==> src/rtl/movement_cmd_pkg.sv <==
// Shared definitions for the movement command receiver: ASCII command codes,
// UART receiver states, one-hot motion encoding and the command decoder.
package movement_cmd_pkg;

    localparam logic [7:0] CMD_F_UC = 8'h46;
    localparam logic [7:0] CMD_F_LC = 8'h66;
    localparam logic [7:0] CMD_B_UC = 8'h42;
    localparam logic [7:0] CMD_B_LC = 8'h62;
    localparam logic [7:0] CMD_L_UC = 8'h4C;
    localparam logic [7:0] CMD_L_LC = 8'h6C;
    localparam logic [7:0] CMD_R_UC = 8'h52;
    localparam logic [7:0] CMD_R_LC = 8'h72;
    localparam logic [7:0] CMD_S_UC = 8'h53;
    localparam logic [7:0] CMD_S_LC = 8'h73;

    typedef enum logic [1:0] {
        RX_IDLE,
        RX_START,
        RX_DATA,
        RX_STOP
    } rx_state_e;

    // Bit order matches {fwd, bwd, left, right, stop}.
    typedef enum logic [4:0] {
        MOT_FWD   = 5'b10000,
        MOT_BWD   = 5'b01000,
        MOT_LEFT  = 5'b00100,
        MOT_RIGHT = 5'b00010,
        MOT_STOP  = 5'b00001
    } motion_e;

    typedef struct packed {
        logic    valid;
        motion_e motion;
    } cmd_decode_t;

    function automatic cmd_decode_t decode_cmd(input logic [7:0] b);
        cmd_decode_t r;
        r = '{valid: 1'b1, motion: MOT_STOP};
        case (b)
            CMD_F_UC, CMD_F_LC: r.motion = MOT_FWD;
            CMD_B_UC, CMD_B_LC: r.motion = MOT_BWD;
            CMD_L_UC, CMD_L_LC: r.motion = MOT_LEFT;
            CMD_R_UC, CMD_R_LC: r.motion = MOT_RIGHT;
            CMD_S_UC, CMD_S_LC: r.motion = MOT_STOP;
            default:            r.valid  = 1'b0;
        endcase
        return r;
    endfunction

endpackage

==> src/rtl/uart_rx_core.sv <==
// 8N1 UART receiver: input synchroniser, baud counter and RX state machine.
// byte_valid / frame_err are single-cycle strobes in the stop-bit sample cycle.
module uart_rx_core
    import movement_cmd_pkg::*;
#(
    parameter int CLKS_PER_BIT = 5208
) (
    input  logic       clk,
    input  logic       rst_n,
    input  logic       rx_in,
    output logic [7:0] rx_byte,
    output logic       byte_valid,
    output logic       frame_err
);

    localparam int            CW        = $clog2(CLKS_PER_BIT);
    localparam logic [CW-1:0] HALF_LAST = CW'(CLKS_PER_BIT / 2 - 1);
    localparam logic [CW-1:0] BIT_LAST  = CW'(CLKS_PER_BIT - 1);

    logic          sync1_q, sync2_q, prev_q;
    rx_state_e     state_q, state_d;
    logic [CW-1:0] baud_q, baud_d;
    logic [2:0]    bit_idx_q, bit_idx_d;
    logic [7:0]    shift_q, shift_d;
    logic          stop_sample;

    // NOTE: every always_comb output gets a default first so no path can infer a latch.
    always_comb begin
        state_d   = state_q;
        baud_d    = baud_q + CW'(1);
        bit_idx_d = bit_idx_q;
        shift_d   = shift_q;
        case (state_q)
            RX_IDLE: begin
                baud_d = '0;
                if (prev_q && !sync2_q) state_d = RX_START;
            end
            RX_START: begin
                if (baud_q == HALF_LAST) begin
                    baud_d    = '0;
                    bit_idx_d = '0;
                    state_d   = sync2_q ? RX_IDLE : RX_DATA;
                end
            end
            RX_DATA: begin
                if (baud_q == BIT_LAST) begin
                    baud_d    = '0;
                    shift_d   = {sync2_q, shift_q[7:1]};
                    bit_idx_d = bit_idx_q + 3'd1;
                    if (bit_idx_q == 3'd7) state_d = RX_STOP;
                end
            end
            RX_STOP: begin
                if (baud_q == BIT_LAST) begin
                    baud_d  = '0;
                    state_d = RX_IDLE;
                end
            end
            default: state_d = RX_IDLE;
        endcase
    end

    // NOTE: sequential state uses non-blocking assignments so all flops update from pre-edge values.
    always_ff @(posedge clk or negedge rst_n) begin
        if (!rst_n) begin
            sync1_q   <= 1'b1;
            sync2_q   <= 1'b1;
            prev_q    <= 1'b1;
            state_q   <= RX_IDLE;
            baud_q    <= '0;
            bit_idx_q <= '0;
            shift_q   <= '0;
        end else begin
            sync1_q   <= rx_in;
            sync2_q   <= sync1_q;
            prev_q    <= sync2_q;
            state_q   <= state_d;
            baud_q    <= baud_d;
            bit_idx_q <= bit_idx_d;
            shift_q   <= shift_d;
        end
    end

    assign stop_sample = (state_q == RX_STOP) && (baud_q == BIT_LAST);
    assign rx_byte     = shift_q;
    assign byte_valid  = stop_sample && sync2_q;
    assign frame_err   = stop_sample && !sync2_q;

endmodule

==> src/rtl/movement_cmd_rx.sv <==
// Movement command front-end: decodes UART command bytes into held one-hot
// motion levels, with a watchdog that forces stop when commands cease.
module movement_cmd_rx
    import movement_cmd_pkg::*;
#(
    parameter int CLKS_PER_BIT   = 5208,
    parameter int TIMEOUT_CYCLES = 25_000_000
) (
    input  logic clk,
    input  logic rst_n,
    input  logic rx_in,
    output logic fwd_out,
    output logic bwd_out,
    output logic left_out,
    output logic right_out,
    output logic stop_out,
    output logic cmd_valid,
    output logic frame_err,
    output logic timed_out
);

    localparam bit            WD_EN   = (TIMEOUT_CYCLES > 0);
    localparam int            WW      = WD_EN ? $clog2(TIMEOUT_CYCLES + 1) : 1;
    localparam logic [WW-1:0] WD_LAST = WD_EN ? WW'(TIMEOUT_CYCLES - 1) : '0;

    logic        [7:0] rx_byte;
    logic              byte_valid, byte_err;
    cmd_decode_t       dec;
    logic              cmd_hit, wd_expire;

    motion_e     motion_q, motion_d;
    logic [WW-1:0] wd_cnt_q, wd_cnt_d;
    logic        cmd_valid_q, cmd_valid_d;
    logic        frame_err_q, frame_err_d;
    logic        timed_out_q, timed_out_d;

    uart_rx_core #(
        .CLKS_PER_BIT(CLKS_PER_BIT)
    ) u_rx (
        .clk       (clk),
        .rst_n     (rst_n),
        .rx_in     (rx_in),
        .rx_byte   (rx_byte),
        .byte_valid(byte_valid),
        .frame_err (byte_err)
    );

    // A command arriving in the expiry cycle takes priority over the forced stop.
    always_comb begin
        dec         = decode_cmd(rx_byte);
        cmd_hit     = byte_valid && dec.valid;
        wd_expire   = WD_EN && (motion_q != MOT_STOP) && (wd_cnt_q == WD_LAST);
        motion_d    = motion_q;
        wd_cnt_d    = wd_cnt_q;
        timed_out_d = timed_out_q;
        cmd_valid_d = cmd_hit;
        frame_err_d = byte_err;
        if (cmd_hit) begin
            motion_d    = dec.motion;
            wd_cnt_d    = '0;
            timed_out_d = 1'b0;
        end else if (wd_expire) begin
            motion_d    = MOT_STOP;
            timed_out_d = 1'b1;
        end else if (WD_EN && motion_q != MOT_STOP) begin
            wd_cnt_d = wd_cnt_q + WW'(1);
        end
    end

    always_ff @(posedge clk or negedge rst_n) begin
        if (!rst_n) begin
            motion_q    <= MOT_STOP;
            wd_cnt_q    <= '0;
            cmd_valid_q <= 1'b0;
            frame_err_q <= 1'b0;
            timed_out_q <= 1'b0;
        end else begin
            motion_q    <= motion_d;
            wd_cnt_q    <= wd_cnt_d;
            cmd_valid_q <= cmd_valid_d;
            frame_err_q <= frame_err_d;
            timed_out_q <= timed_out_d;
        end
    end

    assign {fwd_out, bwd_out, left_out, right_out, stop_out} = motion_q;
    assign cmd_valid = cmd_valid_q;
    assign frame_err = frame_err_q;
    assign timed_out = timed_out_q;

endmodule

==> config.mk <==
export PLATFORM = ihp-sg13g2
export DESIGN_NAME = movement_cmd_rx
export DESIGN_NICKNAME = d
export VERILOG_FILES = /design/src/rtl/movement_cmd_pkg.sv /design/src/rtl/uart_rx_core.sv /design/src/rtl/movement_cmd_rx.sv
export SDC_FILE = /design/constraint.sdc
export NUM_CORES = 1
export LEC_CHECK = 0
export ABC_AREA = 1
export BUFFER_PORTS_ARGS = -buffer_cell sg13g2_buf_1
export CORE_ASPECT_RATIO = 0.9
export CORE_MARGIN = 30
export CORE_UTILIZATION = 30
export CTS_BUF_LIST = sg13g2_buf_2
export DETAILED_ROUTE_END_ITERATION = 16
export GPL_ROUTABILITY_DRIVEN = 0
export GPL_TIMING_DRIVEN = 0
export PLACE_DENSITY_LB_ADDON = 0.1
export SLEW_MARGIN = 20
export SYNTH_ARGS = -nofsm -noshare
export SYNTH_HDL_FRONTEND = slang
export SYNTH_SLANG_ARGS = --single-unit
==> constraint.sdc <==
create_clock -name clk -period 1.4 [get_ports clk]
set_clock_uncertainty 0.05 [all_clocks]
set_input_delay 0.21 -clock clk [delete_from_list [all_inputs] [get_ports clk]]
set_output_delay 0.21 -clock clk [all_outputs]
set_load 0.1 [all_outputs]
* After elaboration in Yosys (flattened, before gate mapping)
Index checks and enable logic that the tools add are counted.
** Word-level totals
- Register bits after elaboration :: 62
- Word-level logic and storage cells :: 82
- Bits of input ports :: 3
- Output and inout bits :: 8
** Cells by class
- Muxes and demuxes :: 22
- Add/sub/neg operators :: 3
- Equality and inequality tests :: 24
- Reduce and logical (&&, ||, !) cells :: 21
** Operators with widths (number)
- 8-bit by 7-bit equality test with 1-bit output (second input constant) :: 10
- 25-bit two-way mux :: 3
- 13-bit case mux with 3 select lines :: 1
- 13-bit two-way mux :: 2
- 25-bit by 1-bit adder with 25-bit output (second input constant) :: 1
- 25-bit equality test (second input constant) :: 1
- 5-bit case mux with 4 select lines :: 1
- 13-bit by 1-bit adder with 13-bit output (second input constant) :: 1
- 13-bit by 12-bit equality test with 1-bit output (second input constant) :: 1
- 13-bit equality test (second input constant) :: 1
- 2-bit two-way mux :: 6
- 2-bit by 1-bit != test with 1-bit output (second input constant) :: 6
- 5-bit two-way mux :: 2
- 10-bit OR reduction :: 1
- 2-bit OR reduction :: 5
- 2-bit case mux with 4 select lines :: 1
- 1-bit logical AND :: 6
- 3-bit two-way mux :: 2
- 3-bit case mux with 2 select lines :: 1
- 2-bit nonzero test :: 3
- 5-bit by 1-bit != test with 1-bit output (second input constant) :: 1
- 5-bit AND reduction :: 1
- 2-bit equality test (second input constant) :: 2
- 2-bit AND reduction :: 2
- 7 further kinds :: 9

* Longest topological paths before layout
- Word-level depth :: 6
- Mapped depth :: 13
- Mapped depth without buffers :: 13

* Modules after synthesis
Synthesis repeated with hierarchy kept, for this count alone.
** Unflattened totals
- Cell total of the unflattened synthesis :: 355
- Area total of the unflattened synthesis :: 5477.6 µm²
** Modules (own cells, without submodules)
- movement_cmd_rx :: cells each 220, sequential area each 1616.6 µm², area each 3100.8 µm², instances 1
- uart_rx_core :: cells each 135, sequential area each 1420.7 µm², area each 2376.8 µm², instances 1

* Worst setup path after synthesis
No wires, ideal clock.
- Path kind :: register to register
- From :: reg motion_q[3]
- To :: reg wd_cnt_q[18]
- Required time :: 1.233 ns
- Period minus slack after synthesis :: 1.431 ns
- Arrival :: 1.264 ns
- Setup time :: 0.117 ns
- Stages on the path, launching flop included :: 10
- Buffers on the path :: 0
- Slack :: -0.031 ns
- Path through :: dfrbpq_1 -> nor2_1 -> nand3_1 -> inv_1 -> a21oi_2 -> nor2_2 -> inv_2 -> nand3_1 -> nand2b_1 -> and2_1
** On the way
- Longest elaborated chain between the ends :: 4
- Elaborated cells between the ends (all ways) :: 5
- Those cells by class :: eq/ne (2); reduce/logical (3)
** RTL lines
- start: declaration :: line movement_cmd_rx.sv:31 : motion_e motion_q, motion_d;
- start signal: assignment :: line movement_cmd_rx.sv:78 : motion_q <= motion_d;
- 5-bit by 1-bit != test with 1-bit output (*) :: line movement_cmd_rx.sv:52, movement_cmd_rx.sv:65
- 1-bit logical AND :: line movement_cmd_rx.sv:52 : wd_expire = WD_EN && (motion_q != MOT_STOP) && (wd_cnt_q == WD_LAST);
- 2-bit by 1-bit != test with 1-bit output (no source line)
- 2-bit AND reduction (no source line) (*)
- end signal: assignment :: line movement_cmd_rx.sv:79 : wd_cnt_q <= wd_cnt_d;
- end: declaration :: line movement_cmd_rx.sv:32 : logic [WW-1:0] wd_cnt_q, wd_cnt_d;
Mark *: on every way between the ends. The rest lies on a longest branch, timed or not.
A chain may end at the register's enable or synchronous reset.

* Worst setup path in the final report
- From :: reg u_rx.baud_q[2]
- To :: reg wd_cnt_q[18]
** On the way
- Longest elaborated chain between the ends :: 6
- Elaborated cells between the ends (all ways) :: 8
- Those cells by class :: eq/ne (2); mux (1); reduce/logical (5)
** RTL lines
- start: declaration :: line uart_rx_core.sv:22 : logic [CW-1:0] baud_q, baud_d;
- start signal: assignment :: line uart_rx_core.sv:78 : baud_q <= baud_d;
- 13-bit equality test (*) :: line uart_rx_core.sv:84 : assign stop_sample = (state_q == RX_STOP) && (baud_q == BIT_LAST);
- 1-bit logical AND (*) :: line uart_rx_core.sv:84
- 1-bit logical AND (*) :: line uart_rx_core.sv:86 : assign byte_valid = stop_sample && sync2_q;
- 1-bit logical AND (*) :: line movement_cmd_rx.sv:51 : cmd_hit = byte_valid && dec.valid;
- 2-bit by 1-bit != test with 1-bit output (no source line) / 2-bit nonzero test (equally long branches)
- 2-bit AND reduction (no source line)
Marked as above.

==> metrics.md <==
| Metric | Value |
|---|---|
| Largest driver fanout on the critical path | `4` |
| Clock Tree Buf Depth | `2` |
| Global-route wire length before repair | `16,620 um` |
| Worst stage delay on the critical path | `0.21 ns` |
| Non-filler instance count after layout | `479` |
| Chip width | `just over 200 um` |
| Overall via count from detail_route | `2,680` |
| Post-CTS clock slew at the launch and capture registers of the worst setup and hold paths | `0.07 ns` |
| # DRC | `0` |
| DR WL/cell | `22.31 um` |
| Count of endpoints failing hold in the final timing report | `0` |
| Die Area | `approximately 38,000 um^2` |
| Worst-path cell chain | `nor2b_2 -> nand3_1 -> nor2_2 -> nand2_2 -> nor2_2 -> nor2_2 -> inv_4 -> nand3_1 -> nand2b_2 -> and2_1` |
| Worst hold margin | `around 0.15 ns` |
| Number of nets produced by synthesis | `354` |
| Launching element type of the critical path | `flip-flop` |
| Tcrit/Tclk final | `104.5%` |
| Cell area after synthesis | `5412 um^2` |
| Synth-to-Final Area Change | `24.71%` |
| Maximum number of pins on one net before global-route repair | `17` |
| Count of buffering cells on the critical path with inverters included | `1` |
| Number of synthesized register bits | `62` |
| Total Metal4 wirelength after detailed routing | `187 um` |
| Clock period minus worst slack | `1.463 ns` |
| Final HPWL DP | `7257 um` |
| Layout Nets | `about 470` |
| Placed cell areas | `5587 um^2` |
| Diode insertion count for antenna repair | `0` |
| CP endpoint kind | `flip-flop` |
| # H-tree levels | `4` |
| Overall power after layout | `roughly 0.0037 W` |
| Router iterations before antenna repair | `4` |
| Clk root buf | `sg13g2_buf_2` |
| Max-fanout violation count | `1` |
| CTS tree | `built` |
| Max_slew headroom | `82.43%` |
| CP Data Arrival Time | `1.64 ns` |
| Chip Height | `between 150 and 200 um` |
| Count of warnings emitted by yosys | `1` |
| Pre-CTS worst setup slack | `-0.3759 ns` |
| Run status | `finished with violations` |
| Cell seen most often among critical-path stages | `sg13g2_nor2_2` |
| Worst-case vdd ir drop | `9.287 mV` |
| Wire length on Metal2 | `5565 um` |
| Total Routing Usage GR | `3.866%` |
| Cell family with the largest share of critical-path delay | `simple AND/OR/NAND/NOR gates` |
| Max stage delay cell, worst path | `sg13g2_dfrbpq_2` |
| Post-route design area | `6750 um^2` |
| Distinct cells, synth | `28` |
| Transition time of the tightest slew-check pin | `0.4406 ns` |
| Latest clock arrival within the worst-skew pair | `0.33 ns` |
| DRC violation total after the first TritonRoute iteration | `between 90 and 100` |
| Clock sink total | `62` |
| I/O pin count | `11` |
| Final setup viols | `12` |
| Total length of routed wires | `10,690 um` |
| Residual overflow from global routing | `0` |
| Critical path start-end classification | `reg -> reg` |
| Leading cell types by total area after synthesis | `sg13g2_dfrbpq_1 (56%), sg13g2_nor2_1 (6.7%), sg13g2_nand2_1 (5.9%)` |
| Effective utilization at floorplan | `30.75%` |
| Placeable Area | `17,600 um^2` |
| Worst Hold Class | `reg -> reg` |
| Routed wl Metal3 | `4924 um` |
| Power density over cell area | `551.3 nW/um^2` |
| Leading area contributor after synthesis | `sg13g2_dfrbpq_1` |
| Post-DRT Antenna Nets | `0` |
| Final slew viol count | `0` |
| Tap cells | `0` |
| Num rows | `33` |
| # Max-Cap Violations | `0` |
| Number of buffer cells added on primary ports | `10` |
| Count of filler cells inserted in the layout | `between 1,000 and 1,500` |
| Cts bufs inserted | `17` |
| Failing checks | `max-fanout violations, negative setup slack` |
| LEAKAGE | `699.4 nW` |
| Number of placed cells counting well taps | `approximately 370` |
| Ratio of routed vias to standard cells | `5.595` |
| RSZ-0062 raised after global routing | `yes` |
| Share of post-route cells with drive strength above 1 | `26.51%` |
| Vias in the first global route | `between 2,000 and 3,000` |
| Per-instance average area after synthesis | `15.42 um^2` |
| Max Freq | `around 680 MHz` |
| Post-synthesis cell count | `351` |
| Synth top area share | `roughly 56%` |
| Number of antenna violations at the first check in global routing | `0` |
| Share of the yosys chip area belonging to registers | `56.12%` |
| Setup ws final | `-0.06252 ns` |
| WP data required | `about 1.6 ns` |
## state kept, by name, summed over array words and instances (netlist names)
signal          count
wd_cnt_q           25
u_rx.baud_q        13
u_rx.rx_byte        8
motion_q            5
u_rx.bit_idx_q      3
u_rx.state_q        2
cmd_valid           1
frame_err           1
timed_out           1
u_rx.prev_q         1
u_rx.sync1_q        1
u_rx.sync2_q        1
## logic make-up after synthesis
logic type / share of synthesized area (%)
buffers and inverters: 5.733
AO/OA/AOI/OAI: 8.414
flip-flops: 56.12
AND/OR/NAND/NOR: 28.53
multiplexers: 0.6705
XOR/XNOR: 0.5364
## placed cells by master (no fill, tap or decap)
cell type             count
sg13g2_nand2_1           32
sg13g2_and2_1             3
sg13g2_buf_8              2
sg13g2_a221oi_1           2
sg13g2_inv_2             10
sg13g2_inv_1             44
sg13g2_o21ai_1           23
sg13g2_and2_2             1
sg13g2_a21o_1             3
sg13g2_nor2b_2            3
sg13g2_and3_1             2
sg13g2_dlygate4sd3_1      1
sg13g2_nor2_2            16
sg13g2_buf_4              3
sg13g2_xor2_1             1
sg13g2_nor2_1            39
sg13g2_buf_16             1
sg13g2_nor2b_1            8
sg13g2_nand4_1            9
sg13g2_or2_1              2
sg13g2_nand2_2           15
sg13g2_nor3_2            10
sg13g2_a21oi_2            2
sg13g2_dfrbpq_1          48
sg13g2_and3_2             1
sg13g2_buf_2             45
sg13g2_mux2_1             2
sg13g2_a22oi_1            1
sg13g2_dfrbpq_2          14
sg13g2_nor3_1            18
sg13g2_nand2b_2           1
sg13g2_inv_4              2
sg13g2_a21oi_1           16
sg13g2_nand3_1           14
sg13g2_nor4_1             3
sg13g2_buf_1             76
sg13g2_nand2b_1           4
sg13g2_xnor2_1            1
sg13g2_nor4_2             1
## final timing paths
check	slack [ns]	to	cells past startpoint	start
min reg2reg	0.15	u_rx.sync2_q	0	u_rx.sync1_q
min	0.15	u_rx.sync2_q	0	u_rx.sync1_q
max reg2reg	-0.06	wd_cnt_q[18]	10	u_rx.baud_q[2]
min in group asynchronous	0.19	u_rx.state_q[0]	2	rst_n
max	-0.06	wd_cnt_q[18]	10	u_rx.baud_q[2]
max in group asynchronous	0.48	wd_cnt_q[4]	4	rst_n
## per-layer routing
metal   vias up  share of wire [%]  track usage, %
Metal5        -              0.094               0
Metal4        2                1.7         0.04578
Metal3       44                 46           6.781
Metal2     1196                 52           8.801
Metal1     1438                  -               -
## repair_timing
item | 4_1_cts | 5_1_grt
endpoints found under the setup margin | 38 | 46
hold buffers | 1 | 0
pin swaps | 24 | 31
resized for setup | 29 | 55
setup buffers | 48 | 34
hold endpoints to repair | 1 | 0
## where the power goes
part / switching (W) / total, W / internal [W]
Combinational: 0.000206 / 0.000327 / 0.000121
Sequential: 0.0000362 / 0.00252 / 0.00249
Clock: 0.000455 / 0.000871 / 0.000415
## layout make-up
type / count / area, um^2 / area share, %
clock buffer: 30 / 272.2 / 4.032
timing repair buffer: 96 / 823.7 / 12.20
clock inverter: 2 / 10.89 / 0.1613
buffer: 2 / 16.33 / 0.2419
inverter: 54 / 323.0 / 4.785
sequential: 62 / 3063 / 45.38
multi-input combinational: 233 / 2241 / 33.20
## metrics by stage
stage                     TNS, ns  utilization [%]
after floorplan                 0                -
after global placement     -50.38            31.20
after detailed placement   -7.147            31.74
after CTS                  -1.138            36.01
after global routing       -3.033            38.34
final                     -0.4584            38.34
## Yosys cell counts
cell type / count
sg13g2_nor4_1: 4
sg13g2_nor2b_2: 2
sg13g2_a21oi_1: 17
sg13g2_nand3_1: 14
sg13g2_o21ai_1: 23
sg13g2_a221oi_1: 2
sg13g2_nor2b_1: 9
sg13g2_dfrbpq_1: 62
sg13g2_inv_2: 1
sg13g2_nor2_2: 5
sg13g2_nor3_1: 27
sg13g2_a22oi_1: 1
sg13g2_nor2_1: 50
sg13g2_mux2_1: 2
sg13g2_a21o_1: 3
sg13g2_inv_1: 53
sg13g2_buf_1: 2
sg13g2_nand2b_1: 5
sg13g2_and2_1: 4
sg13g2_nand2_2: 3
sg13g2_nand2_1: 44
sg13g2_or2_1: 2
sg13g2_xor2_1: 1
sg13g2_and3_1: 3
sg13g2_xnor2_1: 1
sg13g2_nor3_2: 1
sg13g2_a21oi_2: 1
sg13g2_nand4_1: 9
(Power assumes the default switching activity.)
